==> src/rtl/nmea_time_parser.sv <==
// Parses NMEA RMC sentences from a UART byte stream and outputs the UTC time as BCD digits.
// Define NMEA_CHECKSUM_EN to also verify the "*hh" checksum before the time is committed.
module nmea_time_parser #(
  parameter int MAX_LEN = 82
) (
  input  logic       clk,
  input  logic       rst,
  input  logic [7:0] rx_data,
  input  logic       rx_valid,
  output logic [3:0] sec_1,
  output logic [2:0] sec_2,
  output logic [3:0] min_1,
  output logic [2:0] min_2,
  output logic [3:0] hour_1,
  output logic [1:0] hour_2,
  output logic       time_strobe,
  output logic       fix_valid,
  output logic       parse_err
);

  localparam logic [7:0] CH_DOLLAR = 8'h24;
  localparam logic [7:0] CH_COMMA  = 8'h2C;
  localparam logic [7:0] CH_R      = 8'h52;
  localparam logic [7:0] CH_M      = 8'h4D;
  localparam logic [7:0] CH_C      = 8'h43;
  localparam logic [7:0] CH_A      = 8'h41;
  localparam logic [7:0] CH_V      = 8'h56;

  typedef enum logic [3:0] {
    S_IDLE, S_HDR, S_TIME, S_FRAC, S_STATUS, S_STATCOMMA, S_CKSKIP, S_CK_HI, S_CK_LO
  } state_t;

  state_t      state, state_n;
  logic [2:0]  idx, idx_n;
  logic [6:0]  byte_cnt;
  logic [3:0]  sh [6];
  logic        stat_a;

  logic        restart, abort, commit, cap, set_stat;
  logic        is_digit, too_long, range_ok, hdr_ok;
  logic [7:0]  hdr_char;

  assign is_digit = (rx_data >= 8'h30) && (rx_data <= 8'h39);
  // byte_cnt excludes the '$', so the incoming byte is number byte_cnt+2.
  assign too_long = byte_cnt >= 7'(MAX_LEN - 1);
  assign range_ok = (sh[0] <= 4'd2) && !((sh[0] == 4'd2) && (sh[1] > 4'd3)) &&
                    (sh[2] <= 4'd5) && (sh[4] <= 4'd5);

  always_comb begin
    case (idx)
      3'd2:    hdr_char = CH_R;
      3'd3:    hdr_char = CH_M;
      3'd4:    hdr_char = CH_C;
      default: hdr_char = CH_COMMA;
    endcase
  end
  assign hdr_ok = (idx < 3'd2) || (rx_data == hdr_char);

`ifdef NMEA_CHECKSUM_EN
  logic [7:0] ck_xor;
  logic [3:0] ck_hi;
  logic       hex_ok;
  logic [3:0] hex_val;
  logic       xor_en;

  always_comb begin
    hex_ok  = 1'b0;
    hex_val = rx_data[3:0];
    if (is_digit) begin
      hex_ok = 1'b1;
    end else if (((rx_data >= 8'h41) && (rx_data <= 8'h46)) ||
                 ((rx_data >= 8'h61) && (rx_data <= 8'h66))) begin
      hex_ok  = 1'b1;
      hex_val = rx_data[3:0] + 4'd9;
    end
  end

  assign xor_en = (state inside {S_HDR, S_TIME, S_FRAC, S_STATUS, S_STATCOMMA, S_CKSKIP}) &&
                  (rx_data != 8'h2A);

  always_ff @(posedge clk or posedge rst) begin
    if (rst) begin
      ck_xor <= '0;
      ck_hi  <= '0;
    end else if (rx_valid) begin
      if (restart) ck_xor <= '0;
      else if (xor_en) ck_xor <= ck_xor ^ rx_data;
      if (state == S_CK_HI) ck_hi <= hex_val;
    end
  end
`endif

  always_comb begin
    state_n  = state;
    idx_n    = idx;
    restart  = 1'b0;
    abort    = 1'b0;
    commit   = 1'b0;
    cap      = 1'b0;
    set_stat = 1'b0;
    if (rx_valid) begin
      if (rx_data == CH_DOLLAR) begin
        restart = 1'b1;
        state_n = S_HDR;
        idx_n   = '0;
      end else if (state != S_IDLE && too_long) begin
        abort = 1'b1;
      end else begin
        case (state)
          S_IDLE: ;
          S_HDR: begin
            if (!hdr_ok) abort = 1'b1;
            else if (idx == 3'd5) begin
              state_n = S_TIME;
              idx_n   = '0;
            end else idx_n = idx + 3'd1;
          end
          S_TIME: begin
            if (!is_digit) abort = 1'b1;
            else begin
              cap = 1'b1;
              // The last seconds digit is unconstrained, so all tens checks are settled here.
              if (idx == 3'd5) begin
                if (range_ok) state_n = S_FRAC;
                else abort = 1'b1;
              end else idx_n = idx + 3'd1;
            end
          end
          S_FRAC: if (rx_data == CH_COMMA) state_n = S_STATUS;
          S_STATUS: begin
            if (rx_data == CH_A || rx_data == CH_V) begin
              set_stat = 1'b1;
              state_n  = S_STATCOMMA;
            end else abort = 1'b1;
          end
          S_STATCOMMA: begin
            if (rx_data != CH_COMMA) abort = 1'b1;
`ifdef NMEA_CHECKSUM_EN
            else state_n = S_CKSKIP;
`else
            else commit = 1'b1;
`endif
          end
`ifdef NMEA_CHECKSUM_EN
          S_CKSKIP: if (rx_data == 8'h2A) state_n = S_CK_HI;
          S_CK_HI: begin
            if (hex_ok) state_n = S_CK_LO;
            else abort = 1'b1;
          end
          S_CK_LO: begin
            if (hex_ok && ({ck_hi, hex_val} == ck_xor)) commit = 1'b1;
            else abort = 1'b1;
          end
`endif
          default: state_n = S_IDLE;
        endcase
      end
      if (abort || commit) state_n = S_IDLE;
    end
  end

  always_ff @(posedge clk or posedge rst) begin
    if (rst) begin
      state       <= S_IDLE;
      idx         <= '0;
      byte_cnt    <= '0;
      for (int i = 0; i < 6; i++) sh[i] <= '0;
      stat_a      <= 1'b0;
      sec_1       <= '0;
      sec_2       <= '0;
      min_1       <= '0;
      min_2       <= '0;
      hour_1      <= '0;
      hour_2      <= '0;
      fix_valid   <= 1'b0;
      time_strobe <= 1'b0;
      parse_err   <= 1'b0;
    end else begin
      state       <= state_n;
      idx         <= idx_n;
      time_strobe <= commit;
      parse_err   <= abort;
      if (rx_valid) begin
        if (restart) byte_cnt <= '0;
        else if (state != S_IDLE && byte_cnt != 7'h7F) byte_cnt <= byte_cnt + 7'd1;
      end
      if (cap) sh[idx] <= rx_data[3:0];
      if (set_stat) stat_a <= (rx_data == CH_A);
      if (commit) begin
        hour_2    <= sh[0][1:0];
        hour_1    <= sh[1];
        min_2     <= sh[2][2:0];
        min_1     <= sh[3];
        sec_2     <= sh[4][2:0];
        sec_1     <= sh[5];
        fix_valid <= stat_a;
      end
    end
  end

endmodule
==> config.mk <==
export PLATFORM = asap7
export DESIGN_NAME = nmea_time_parser
export DESIGN_NICKNAME = d
export VERILOG_FILES = /design/src/rtl/nmea_time_parser.sv
export SDC_FILE = /design/constraint.sdc
export NUM_CORES = 1
export LEC_CHECK = 0
export BUFFER_PORTS_ARGS = -buffer_cell BUFx2_ASAP7_75t_R
export CELL_PAD_IN_SITES_DETAIL_PLACEMENT = 0
export CELL_PAD_IN_SITES_GLOBAL_PLACEMENT = 1
export CORE_MARGIN = 2
export CORE_UTILIZATION = 50
export CORNER = TC
export CTS_BUF_LIST = BUFx8_ASAP7_75t_R
export CTS_CLUSTER_SIZE = 10
export DETAILED_ROUTE_END_ITERATION = 16
export PLACE_DENSITY_LB_ADDON = 0.1
export SLEW_MARGIN = 10
export SYNTH_ARGS = -nofsm -noshare
export SYNTH_HDL_FRONTEND = slang
export SYNTH_SLANG_ARGS = --single-unit
==> constraint.sdc <==
# times in ps, capacitances in fF
create_clock -name clk -period 360 [get_ports clk]
set_input_delay 36 -clock clk [delete_from_list [all_inputs] [get_ports clk]]
set_output_delay 36 -clock clk [all_outputs]
set_load 5 [all_outputs]
==> asap7_excerpts/config.mk <==
# Excerpt of asap7/config.mk
# A value set with ?= is a default, which the design's own settings replace.
export DONT_USE_CELLS          = *x1p*_ASAP7* *xp*_ASAP7*
export DONT_USE_CELLS          += SDF* ICG*
export IO_PLACER_H             ?= M4
export IO_PLACER_V             ?= M5
export PLACE_DENSITY ?= 0.60
export MIN_ROUTING_LAYER       ?= M2
export MIN_CLK_ROUTING_LAYER   ?= M4
export MAX_ROUTING_LAYER       ?= M7
==> asap7_excerpts/tech.lef <==
# Excerpt of asap7/lef/asap7_tech_1x_201209.lef
LAYER M2
  TYPE ROUTING ;
  DIRECTION HORIZONTAL ;
  WIDTH 0.018 ;
  PITCH 0.045 0.036 ;
END M2
LAYER M3
  TYPE ROUTING ;
  DIRECTION VERTICAL ;
  PITCH 0.036 ;
  WIDTH 0.018 ;
END M3
LAYER M4
  TYPE ROUTING ;
  DIRECTION HORIZONTAL ;
  PITCH 0.048 ;
  WIDTH 0.024 ;
END M4
LAYER M5
  TYPE ROUTING ;
  DIRECTION VERTICAL ;
  PITCH 0.048 ;
  WIDTH 0.024 ;
END M5
LAYER M6
  TYPE ROUTING ;
  DIRECTION HORIZONTAL ;
  PITCH 0.064 ;
  WIDTH 0.032 ;
END M6
LAYER M7
  TYPE ROUTING ;
  DIRECTION VERTICAL ;
  PITCH 0.064 ;
  WIDTH 0.032 ;
  TYPE ROUTING ;
  DIRECTION VERTICAL ;
END M7
# Excerpt of asap7/lef/asap7sc7p5t_28_R_1x_220121a.lef
SITE asap7sc7p5t
  CLASS CORE ;
  SIZE 0.054 BY 0.270 ;
END asap7sc7p5t
==> asap7_excerpts/setRC.tcl <==
# Excerpt of asap7/setRC.tcl
# kohm/um and fF/um, for estimates until the routed wires are extracted.
set_layer_rc -layer M2 -resistance 4.62311E-02 -capacitance 1.84542E-01
set_layer_rc -layer M3 -resistance 3.63251E-02 -capacitance 1.53955E-01
set_layer_rc -layer M4 -resistance 2.03083E-02 -capacitance 1.89434E-01
set_layer_rc -layer M5 -resistance 1.93005E-02 -capacitance 1.71593E-01
set_layer_rc -layer M6 -resistance 1.18619E-02 -capacitance 1.76146E-01
set_layer_rc -layer M7 -resistance 1.25311E-02 -capacitance 1.47030E-01
set_wire_rc -signal -resistance 3.23151E-02 -capacitance 1.73323E-01
set_wire_rc -clock -resistance 5.13971E-02 -capacitance 1.44549E-01
==> asap7_excerpts/cells.lib <==
/* An excerpt, not the whole library; the values are those that the flow read. It holds, for a
   selection of cell families, the type with the most instances after synthesis of the first run.
   Some cells of the worst setup path after synthesis of the first run are included. Delay tables
   are given for some arcs of that path, cut to the rows and columns near its slews and loads. Of an
   arc's conditions, only those that set its delay on the path are kept. All files have the units
   and conditions of the first. Everything else is left out. */
/* asap7/lib/NLDM/asap7sc7p5t_AO_RVT_TT_nldm_211120.lib.gz */
library (asap7sc7p5t_AO_RVT_TT_nldm_211120) {
  delay_model : table_lookup;
  capacitive_load_unit (1,ff);
  leakage_power_unit : "1pW";
  time_unit : "1ps";
  voltage_unit : "1V";
  nom_temperature : 25;
  nom_voltage : 0.7;
  operating_conditions (PVT_0P7V_25C) {
    process : 1;
    temperature : 25;
    voltage : 0.7;
  }
  lu_table_template (delay_template_7x7_x1) {
    variable_1 : input_net_transition;
    variable_2 : total_output_net_capacitance;
  }
  cell (AO32x2_ASAP7_75t_R) {
    area : 0.13122;
    pin (Y) {
      direction : output;
      function : "(A1 * A2 * A3) + (B1 * B2)";
      timing () {
        related_pin : "A3";
        timing_sense : positive_unate;
        timing_type : combinational;
        when : "(A1 * A2 * B1 * !B2)";
        cell_fall (delay_template_7x7_x1) {
          index_1 ("10, 20, 40");
          index_2 ("2.88, 5.76, 11.52");
          values ( \
            "42.5124, 48.9988, 59.8083", \
            "45.1807, 51.6624, 62.5215", \
            "50.4339, 56.9053, 67.7799" \
          );
        }
      }
    }
    pin (A1) {
      direction : input;
      capacitance : 0.508399;
    }
    pin (A2) {
      direction : input;
      capacitance : 0.416656;
    }
    pin (A3) {
      direction : input;
      capacitance : 0.463995;
    }
    pin (B1) {
      direction : input;
      capacitance : 0.444464;
    }
    pin (B2) {
      direction : input;
      capacitance : 0.401344;
    }
  }
}
/* asap7/lib/NLDM/asap7sc7p5t_INVBUF_RVT_TT_nldm_220122.lib.gz */
library (asap7sc7p5t_INVBUF_RVT_TT_nldm_211120) {
  lu_table_template (delay_template_7x7_x1) {
    variable_1 : input_net_transition;
    variable_2 : total_output_net_capacitance;
  }
  cell (BUFx4f_ASAP7_75t_R) {
    area : 0.11664;
    pin (Y) {
      direction : output;
      function : "A";
      timing () {
        related_pin : "A";
        timing_sense : positive_unate;
        timing_type : combinational;
        cell_fall (delay_template_7x7_x1) {
          index_1 ("10, 20, 40");
          index_2 ("5.76, 11.52");
          values ( \
            "22.2991, 27.5197", \
            "25.9408, 31.1485", \
            "32.2832, 37.5894" \
          );
        }
      }
    }
    pin (A) {
      direction : input;
      capacitance : 1.00419;
    }
  }
  cell (INVx1_ASAP7_75t_R) {
    area : 0.04374;
    leakage_power () {
      value : 51.1588;
    }
    pin (Y) {
      direction : output;
      function : "!A";
    }
    pin (A) {
      direction : input;
      capacitance : 0.619928;
    }
  }
  cell (INVx2_ASAP7_75t_R) {
    area : 0.05832;
    pin (Y) {
      direction : output;
      function : "!A";
      timing () {
        related_pin : "A";
        timing_sense : negative_unate;
        timing_type : combinational;
        cell_rise (delay_template_7x7_x1) {
          index_1 ("10, 20");
          index_2 ("2.88, 5.76");
          values ( \
            "11.1874, 16.9408", \
            "14.8192, 20.7805" \
          );
        }
      }
    }
    pin (A) {
      direction : input;
      capacitance : 1.19281;
    }
  }
}
/* asap7/lib/NLDM/asap7sc7p5t_OA_RVT_TT_nldm_211120.lib.gz */
library (asap7sc7p5t_OA_RVT_TT_nldm_211120) {
  cell (OA21x2_ASAP7_75t_R) {
    area : 0.10206;
    leakage_power () {
      value : 177.822;
    }
    pin (Y) {
      direction : output;
      function : "(A1 * B) + (A2 * B)";
    }
    pin (A1) {
      direction : input;
      capacitance : 0.554684;
    }
    pin (A2) {
      direction : input;
      capacitance : 0.584891;
    }
    pin (B) {
      direction : input;
      capacitance : 0.572654;
    }
  }
}
/* asap7/lib/NLDM/asap7sc7p5t_SEQ_RVT_TT_nldm_220123.lib */
library (asap7sc7p5t_SEQ_RVT_TT_nldm_220123) {
  lu_table_template (delay_template_7x7) {
    variable_1 : input_net_transition;
    variable_2 : total_output_net_capacitance;
  }
  cell (DFFASRHQNx1_ASAP7_75t_R) {
    area : 0.37908;
    leakage_power () {
      value : 288.555;
    }
    pin (QN) {
      direction : output;
      function : "IQN";
      timing () {
        related_pin : "CLK";
        timing_sense : non_unate;
        timing_type : rising_edge;
        cell_fall (delay_template_7x7) {
          index_1 ("5, 10");
          index_2 ("0.72, 1.44, 2.88");
          values ( \
            "52.3163, 58.133, 67.2161", \
            "54.0278, 59.8579, 68.9454" \
          );
        }
      }
    }
    pin (CLK) {
      direction : input;
      capacitance : 0.462899;
    }
    pin (D) {
      direction : input;
      capacitance : 0.561679;
    }
    pin (RESETN) {
      direction : input;
      capacitance : 0.73979;
    }
    pin (SETN) {
      direction : input;
      capacitance : 1.07945;
    }
    ff (IQN,IQNN) {
      clear : "!SETN";
      clocked_on : "CLK";
      next_state : "!D";
      preset : "!RESETN";
    }
  }
}
/* asap7/lib/NLDM/asap7sc7p5t_SIMPLE_RVT_TT_nldm_211120.lib.gz */
library (asap7sc7p5t_SIMPLE_RVT_TT_nldm_211120) {
  lu_table_template (delay_template_7x7_x1) {
    variable_1 : input_net_transition;
    variable_2 : total_output_net_capacitance;
  }
  cell (AND2x2_ASAP7_75t_R) {
    area : 0.08748;
    leakage_power () {
      value : 149.786;
    }
    pin (Y) {
      direction : output;
      function : "(A * B)";
    }
    pin (A) {
      direction : input;
      capacitance : 0.483326;
    }
    pin (B) {
      direction : input;
      capacitance : 0.526322;
    }
  }
  cell (AND5x2_ASAP7_75t_R) {
    area : 0.2916;
    pin (Y) {
      direction : output;
      function : "(A * B * C * D * E)";
      timing () {
        related_pin : "D";
        timing_sense : positive_unate;
        timing_type : combinational;
        cell_fall (delay_template_7x7_x1) {
          index_1 ("20, 40");
          index_2 ("5.76, 11.52");
          values ( \
            "40.091, 50.0823", \
            "47.4615, 57.4731" \
          );
        }
      }
    }
    pin (A) {
      direction : input;
      capacitance : 0.997415;
    }
    pin (B) {
      direction : input;
      capacitance : 0.948971;
    }
    pin (C) {
      direction : input;
      capacitance : 0.977818;
    }
    pin (D) {
      direction : input;
      capacitance : 0.947618;
    }
    pin (E) {
      direction : input;
      capacitance : 0.934934;
    }
  }
  cell (NAND2x1_ASAP7_75t_R) {
    area : 0.08748;
    leakage_power () {
      value : 91.2355;
    }
    pin (Y) {
      direction : output;
      function : "(!A) + (!B)";
    }
    pin (A) {
      direction : input;
      capacitance : 0.990183;
    }
    pin (B) {
      direction : input;
      capacitance : 0.990331;
    }
  }
  cell (XNOR2x2_ASAP7_75t_R) {
    area : 0.16038;
    pin (Y) {
      direction : output;
      function : "(A * B) + (!A * !B)";
      timing () {
        related_pin : "B";
        timing_sense : negative_unate;
        timing_type : combinational;
        when : "!A";
        cell_rise (delay_template_7x7_x1) {
          index_1 ("10, 20");
          index_2 ("1.44, 2.88");
          values ( \
            "29.7374, 33.0178", \
            "32.7222, 36.0274" \
          );
        }
      }
    }
    pin (A) {
      direction : input;
      capacitance : 0.972655;
    }
    pin (B) {
      direction : input;
      capacitance : 0.940348;
    }
  }
}
[Use of the excerpt's cells after synthesis of the first run]
Cells by type
  NAND2x1: count 63, total area 5.511 µm²
  DFFASRHQNx1: count 61, total area 23.124 µm²
  OA21x2: count 50, total area 5.103 µm²
  INVx1: count 39, total area 1.706 µm²
  AND2x2: count 17, total area 1.487 µm²
  INVx2: count 4, total area 0.233 µm²
  XNOR2x2: count 2, total area 0.321 µm²
  AND5x2: count 1, total area 0.292 µm²
  AO32x2: count 1, total area 0.131 µm²
  BUFx4f: count 1, total area 0.117 µm²
  types not in the excerpt (31): count 114, total area 12.203 µm²
  all cells: count 353, total area 50.228 µm²

[Cell delays on the worst setup path before layout of the first run]
OpenSTA, ideal clock, no wires.
Launch
  path kind: register -> register
  clock arrival at the launching flip-flop: 0.0 ps
Arc by arc
  DFFASRHQNx1: timing arc CLK->QN, edge in and out rise->fall, input transition 0.0 ps, fanout 2, load 2.48 fF, cell delay 63.0 ps, output arrival 63.0 ps
  BUFx4f: timing arc A->Y, edge in and out fall->fall, input transition 35.3 ps, fanout 10, load 5.92 fF, cell delay 30.9 ps, output arrival 93.9 ps
  INVx2: timing arc A->Y, edge in and out fall->rise, input transition 15.3 ps, fanout 5, load 3.30 fF, cell delay 14.0 ps, output arrival 107.9 ps
  AND3x1: timing arc C->Y, edge in and out rise->rise, input transition 17.7 ps, fanout 4, load 3.11 fF, cell delay 36.7 ps, output arrival 144.6 ps
  AO21x2: timing arc B->Y, edge in and out rise->rise, input transition 32.8 ps, fanout 4, load 2.80 fF, cell delay 27.0 ps, output arrival 171.6 ps
  AOI221x1: timing arc A2->Y, edge in and out rise->fall, input transition 17.8 ps, fanout 1, load 0.46 fF, cell delay 16.9 ps, output arrival 188.5 ps
  AO32x2: timing arc A3->Y, edge in and out fall->fall, input transition 25.8 ps, fanout 6, load 4.13 fF, cell delay 49.5 ps, output arrival 238.1 ps
  AND5x2: timing arc D->Y, edge in and out fall->fall, input transition 23.7 ps, fanout 5, load 3.78 fF, cell delay 38.0 ps, output arrival 276.1 ps
  XNOR2x2: timing arc B->Y, edge in and out fall->rise, input transition 18.8 ps, fanout 1, load 0.99 fF, cell delay 31.3 ps, output arrival 307.4 ps
  AND2x4: timing arc B->Y, edge in and out rise->rise, input transition 10.9 ps, fanout 1, load 0.56 fF, cell delay 17.6 ps, output arrival 325.0 ps
End of the path
  arrival time: 325.0 ps
  data required time: 341.5 ps
  slack: 16.5 ps

==> results of run 1 <==
## final cells by class
class	instances	area share
flip-flops and latches	61	0.381
tie cells	61	0.0440
multi-input cells	233	0.393
clock buffers	10	0.0288
repair buffers	58	0.0786
well taps	72	0.0346
clock inverters	6	0.00769
inverters	43	0.0322
## cell families (layout without fill, tap and decap cells)
kind of cell	Yosys count	after routing
AOI/OAI and AO/OA	91	91
xor gates and xnor gates	5	5
buffers and inverters	58	117
DFF	61	61
other	1	61
and+or+nand+nor	137	137
## cell usage in the layout, fill, tap and decap left out, types with 10 or more instances in the layout
cell type	netlist	final
AND2x2_ASAP7_75t_R	17	17
BUFx2_ASAP7_75t_R	9	33
DFFASRHQNx1_ASAP7_75t_R	61	61
BUFx8_ASAP7_75t_R	0	10
NAND2x1_ASAP7_75t_R	63	63
OA21x2_ASAP7_75t_R	50	50
TIEHIx1_ASAP7_75t_R	1	61
BUFx3_ASAP7_75t_R	4	22
AND3x1_ASAP7_75t_R	14	14
INVx1_ASAP7_75t_R	39	39
## what timing repair did
| item | in CTS | in global routing |
|---|---|---|
| gates resized for setup | 0 | 0 |
| setup buffers | 0 | 1 |
| hold buffers | 0 | 0 |
| endpoints found under the setup margin | 0 | 3 |
## worst register-to-register path, stage delays in order (launching register included)
cell	delay [ps]
DFFASRHQNx1_ASAP7_75t_R	71
BUFx6f_ASAP7_75t_R	27
XOR2x1_ASAP7_75t_R	25
AND4x1_ASAP7_75t_R	33
AO21x1_ASAP7_75t_R	22
AND2x2_ASAP7_75t_R	21
AO32x2_ASAP7_75t_R	33
AND5x2_ASAP7_75t_R	51
AND4x1_ASAP7_75t_R	33
AO221x2_ASAP7_75t_R	22
## power groups by stage
| stage | clock [mW] | sequential [mW] | combinational, mW |
|---|---|---|---|
| after floorplan | 0 | 0.203 | 0.198 |
| after global placement | 0 | 0.209 | 0.227 |
| after detailed placement | 0 | 0.210 | 0.229 |
| after CTS | 0.186 | 0.206 | 0.229 |
| after global routing | 0.192 | 0.207 | 0.245 |
| final | 0.183 | 0.205 | 0.234 |
## how the worst max path moves through the flow
stage           start     end  slack (ps)  depth (start not counted)
5_1_grt        idx[1]  idx[1]           5                          9
3_3_place_gp   idx[1]  idx[1]          14                          8
6_report       idx[1]  idx[1]           8                          9
3_5_place_dp   idx[1]  idx[1]           9                          8
4_1_cts        idx[1]  idx[0]           7                          8
2_1_floorplan  idx[1]  idx[0]          17                          9
## layer usage
metal  vias up  track usage  wire, um
M1        1362            -         -
M2        1992        0.135       376
M6           0            0         0
M3         178        0.123       488
M4          28       0.0191        70
M5           0       0.0171        28
M7           -            0         0
## state kept, by name, indices dropped and copies added, names as in the netlist
signal       flops
time_strobe      1
parse_err        1
min_2            3
idx              3
sh              24
sec_2            3
stat_a           1
byte_cnt         7
state            3
min_1            4
hour_2           2
fix_valid        1
sec_1            4
hour_1           4
## per-stage QoR
stage / instance area (um^2) / std cells
6_report: 60.7 / 544
5_1_grt: 60.7 / 544
4_1_cts: 60.5 / 543
3_5_place_dp: 58.3 / 527
3_3_place_gp: 58.3 / 527
2_1_floorplan: 52.9 / 413
==> flow_summary.json, run 1 <==
{
  "hold_start": "rx_valid",
  "worst_skew_pair.late_latency_ps": 53,
  "min-delay-path-class": "in -> reg",
  "worstRegToRegCells": 9,
  "drtIter0Drc": 112,
  "final-setup-viol-count": 0,
  "dp_hpwl_um": 714,
  "numnets_final": 478,
  "ctsLongestPathBuffers": 2,
  "h-tree-depth": 3,
  "fin_worst_hold_slack_ps": 22.1,
  "regToRegStartpoint": "idx[1]",
  "hold-path-cell-count": 2,
  "synth_common_cells": "NAND2x1_ASAP7_75t_R, DFFASRHQNx1_ASAP7_75t_R, OA21x2_ASAP7_75t_R",
  "die_h_um": 14.0,
  "worst-path-max-fanout": 6,
  "grt_usage": 0.0605,
  "synth_cells": 353,
  "fillerInstances": 515,
  "fin_skew_ps": 3.27,
  "post-route-util": 0.628,
  "cts_buffers": 9,
  "global_route_wire_length_before_repair_um": 1560,
  "worst_hold_path_endpoint": "time_strobe",
  "tightestPinTransition_ps": 189,
  "achievable-frequency_mhz": 2840,
  "antennaDiodeCount": 0,
  "floorplan.initialDensity": 0.520,
  "synth_compound_area_frac": 0.205,
  "synth_ff_type": "DFFASRHQNx1_ASAP7_75t_R",
  "cp-start-kind": "register",
  "synth.ff_latch_count": 61,
  "yosys.area.top_type_share": 0.460,
  "clkSinkCount": 61,
  "critical-path-top-delay-family": "simple AND/OR/NAND/NOR gates",
  "cts.reportedPaths.clkPinSlew_ps": 15,
  "required_time_of_the_critical_path_ps": 396,
  "buffering_stage_count_on_the_worst_path_with_inverters_included": 1,
  "grt_start_max_net_pins": 62,
  "detail_route.wirelength_um": 964,
  "drc": 0,
  "run_status": "finished, final reports clean",
  "rsz0062_at_grt": "false",
  "drv_slew": 0,
  "synthXorXnorAreaFrac": 0.0163,
  "final_replace_weighted_congestion": 0.554,
  "synth-adder-area-share": 0,
  "crit_arrival_ps": 388,
  "critical_path.most_common_cell": "AND4x1_ASAP7_75t_R",
  "rows": 36,
  "comb_power_share": 0.376,
  "irDropWorstVdd_mv": 3.88,
  "synthArstFlopShare": 1.00,
  "global_route.overflow_total": 0,
  "ys_top_cells_by_area": "DFFASRHQNx1_ASAP7_75t_R, NAND2x1_ASAP7_75t_R, OA21x2_ASAP7_75t_R, INVx1_ASAP7_75t_R, AND2x2_ASAP7_75t_R",
  "timing.slew.headroom": 0.409,
  "fin_total_pwr_mw": 0.622,
  "detail_route.wl_per_cell_um": 1.77,
  "r2r_slack_ps": 8,
  "largest_family_of_logic_cells_by_synthesized_area": "simple AND/OR/NAND/NOR gates",
  "design.die.area_um2": 197,
  "worstSetupPathType": "reg -> reg",
  "post-synth-top-area-cell": "DFFASRHQNx1_ASAP7_75t_R",
  "finalSetupTns_ps": 0,
  "postLayoutSetupSlackWorst_ps": 8.33,
  "root_buffer": "BUFx8_ASAP7_75t_R",
  "cell_internal_pwr_mw": 0.401,
  "via_density_per_instance": 6.54,
  "area_growth_pct": 20.8,
  "drt.antenna.violating_nets": 0,
  "yosys.cell_count.top_type": "NAND2x1_ASAP7_75t_R",
  "multi_input_area_um2": 23.9,
  "endpoint_kind": "register",
  "total_switching_power_mw": 0.221,
  "die_width_um": 14.0,
  "avg_inst_size_synth_um2": 0.142,
  "register_cell_area_after_layout_um2": 23.1,
  "place_ws_ps": 8.71,
  "finalCritPeriodShare": 0.977,
  "largest_stage_delay_on_the_critical_path_ps": 71,
  "ys_seq_area_frac": 0.460,
  "clock_power_share": 0.294,
  "num_vias": 3560,
  "yosysWarnings": 1,
  "min_period_ps": 352,
  "critical_path.reg2reg.endpoint": "idx[1]",
  "yosysUniqueCellTypes": 41,
  "core_region_area_um2": 96.6,
  "seqPwrFrac": 0.330,
  "drive_above_1_share": 0.362,
  "cts_tree": "built",
  "netSwitchingFraction": 0.356,
  "power_density_nw_per_um2": 10300,
  "drt_pass1_iterations": 3,
  "timing.critical_path.cells": "BUFx6f -> XOR2x1 -> AND4x1 -> AO21x1 -> AND2x2 -> AO32x2 -> AND5x2 -> AND4x1 -> AO221x2",
  "maxCapViolations": 0,
  "first_global_vias": 3189,
  "leakage_power_nw": 48.9,
  "report.final.hold_viol_count": 0,
  "pin_count": 34,
  "crit_path_top_delay_cell": "DFFASRHQNx1_ASAP7_75t_R",
  "numPortBuffers": 33,
  "synthesis.area_um2": 50.2,
  "basic_gate_share_of_the_synthesized_area_counting_and_or_nand_and_nor_cells": 0.254
}
Power figures use the tool's default switching activity.
==> inputs of run 2 (changes only) <==
--- a/config.mk
+++ b/config.mk
@@ -16,3 +16,3 @@
 export DETAILED_ROUTE_END_ITERATION = 16
-export PLACE_DENSITY_LB_ADDON = 0.1
+export PLACE_DENSITY = 0.85
 export SLEW_MARGIN = 10
--- a/constraint.sdc
+++ b/constraint.sdc
@@ -4,2 +4,2 @@
 set_output_delay 36 -clock clk [all_outputs]
-set_load 5 [all_outputs]
+set_load 2 [all_outputs]
==> flow_summary.json, run 2 (synthesized netlist as in run 1, its figures left out) <==
{
  "root_buffer": "BUFx8_ASAP7_75t_R",
  "cts_buffers": 9,
  "largestRegisters": "sh x24, byte_cnt x7",
  "endpoint_kind": "register",
  "cp-start-kind": "register",
  "h-tree-depth": 3,
  "top_register": "sh",
  "drv_slew": 0,
  "grt_start_max_net_pins": 62,
  "cts_tree": "built",
  "cts_resized": 0,
  "global_route.overflow_total": 0,
  "finalSetupTns_ps": 0,
  "total_switching_power_mw": 0.220,
  "finalCritPeriodShare": 0.958,
  "die_h_um": 14.0,
  "numPortBuffers": 33,
  "timing.critical_path.cells": "INVx1 -> OR4x1 -> AO221x1 -> AOI221x1 -> AO32x2 -> AND5x2 -> AND4x1 -> AO221x2",
  "seqPwrFrac": 0.332,
  "achievable-frequency_mhz": 2900,
  "timing.slew.headroom": 0.741,
  "rows": 36,
  "worstSetupPathType": "reg -> reg",
  "register_cell_area_after_layout_um2": 23.1,
  "die_width_um": 14.0,
  "post-route-util": 0.633,
  "drt.antenna.violating_nets": 0,
  "required_time_of_the_critical_path_ps": 395,
  "multi_input_area_um2": 23.9,
  "core_region_area_um2": 96.6,
  "power_density_nw_per_um2": 10000,
  "layout_common_cells": "NAND2x1_ASAP7_75t_R, DFFASRHQNx1_ASAP7_75t_R, TIEHIx1_ASAP7_75t_R",
  "cell_internal_pwr_mw": 0.392,
  "min-delay-path-class": "in -> async",
  "area_growth_pct": 21.7,
  "final_replace_weighted_congestion": 0.549,
  "detail_route.wirelength_um": 953,
  "largest_stage_delay_on_the_critical_path_ps": 72,
  "netSwitchingFraction": 0.359,
  "ctsLongestPathBuffers": 2,
  "report.final.hold_viol_count": 0,
  "via_density_per_instance": 6.60,
  "largest_register_ffs": 24,
  "worst_skew_pair.late_latency_ps": 52,
  "numnets_final": 477,
  "fillerInstances": 540,
  "num_vias": 3582,
  "run_status": "finished, final reports clean",
  "layout_commonest_cell": "NAND2x1_ASAP7_75t_R",
  "min_period_ps": 345,
  "dp_hpwl_um": 697,
  "maxCapViolations": 0,
  "global_route_wire_length_before_repair_um": 1560,
  "detail_route.wl_per_cell_um": 1.76,
  "fin_worst_hold_slack_ps": 4.06,
  "fin_skew_ps": 2.58,
  "drc": 0,
  "clkSinkCount": 61,
  "antennaDiodeCount": 0,
  "floorplan.initialDensity": 0.520,
  "wl_m4_um": 76,
  "drt_pass1_iterations": 2,
  "fin_total_pwr_mw": 0.612,
  "place_area_um2": 57.9,
  "pin_count": 34,
  "comb_power_share": 0.374,
  "tightestPinTransition_ps": 82.9,
  "leakage_power_nw": 49.3,
  "clock_power_share": 0.294,
  "irDropWorstVdd_mv": 3.31,
  "rsz0062_at_grt": "false",
  "drtIter0Drc": 120,
  "final-setup-viol-count": 0,
  "cts.reportedPaths.clkPinSlew_ps": 16,
  "grt_usage": 0.0604,
  "buffering_stage_count_on_the_worst_path_with_inverters_included": 1,
  "crit_path_top_delay_cell": "DFFASRHQNx1_ASAP7_75t_R",
  "stdcell_area_um2": 61.1,
  "design.die.area_um2": 197,
  "wl_m3_um": 479,
  "first_global_vias": 3242,
  "worst-path-max-fanout": 5,
  "critical-path-top-delay-family": "simple AND/OR/NAND/NOR gates",
  "drive_above_1_share": 0.363,
  "crit_arrival_ps": 380,
  "wl_m2_um": 369
}
run 2: metrics by stage:
step,worst slack (ps),std cells
floorplan,16.5,413
global route,5.51,543
global placement,13.0,523
detailed placement,6.44,523
CTS,5.17,539
finish,15.2,543
run 2: per-layer routing:
layer  up-vias  global-route usage  part of all wire
M5           0              0.0194             0.030
M6           0                   0                 0
M1        1361                   -                 -
M7           -                   0                 0
M3         197               0.120              0.50
M2        1992               0.138              0.39
M4          32              0.0171             0.080
run 2: worst paths after layout:
| kind | from | cells past startpoint | end | slack, ps |
|---|---|---|---|---|
| worst max-delay path | idx[2] | 8 | idx[1] | 15 |
| worst min-delay path | rst | 3 | min_1[1] | 4 |
| worst max register to register | idx[2] | 8 | idx[1] | 15 |
| worst min register to register | sh[11] | 2 | min_1[3] | 71 |
| max in group asynchronous | rst | 5 | parse_err | 262 |
| min in group clk | rx_data[0] | 2 | sh[4] | 18 |
run 2: what timing repair did:
item | CTS | global route
hold endpoints to repair | 0 | 7
setup buffers | 0 | 1
hold buffers | 0 | 1
endpoints found under the setup margin | 0 | 4
run 2: power by group through the flow:
stage          logic [mW]  registers, mW  clock network [mW]
2_1_floorplan       0.197          0.203                   0
3_3_place_gp        0.219          0.209                   0
3_5_place_dp        0.221          0.209                   0
4_1_cts             0.222          0.206               0.182
5_1_grt             0.240          0.205               0.191
6_report            0.229          0.203               0.180
run 2: worst min-delay path, stage by stage:
cell and delay, ps:
BUFx2_ASAP7_75t_R 15, BUFx2_ASAP7_75t_R 18, INVx2_ASAP7_75t_R 18
run 2: cell type report:
type,count,share of cell area
clock buffer,9,0.0258
inverter,43,0.0320
clock inverter,7,0.0131
tie,61,0.0436
timing repair buffer,57,0.0830
tap,72,0.0343
sequential,61,0.378
multi-input combinational,233,0.390
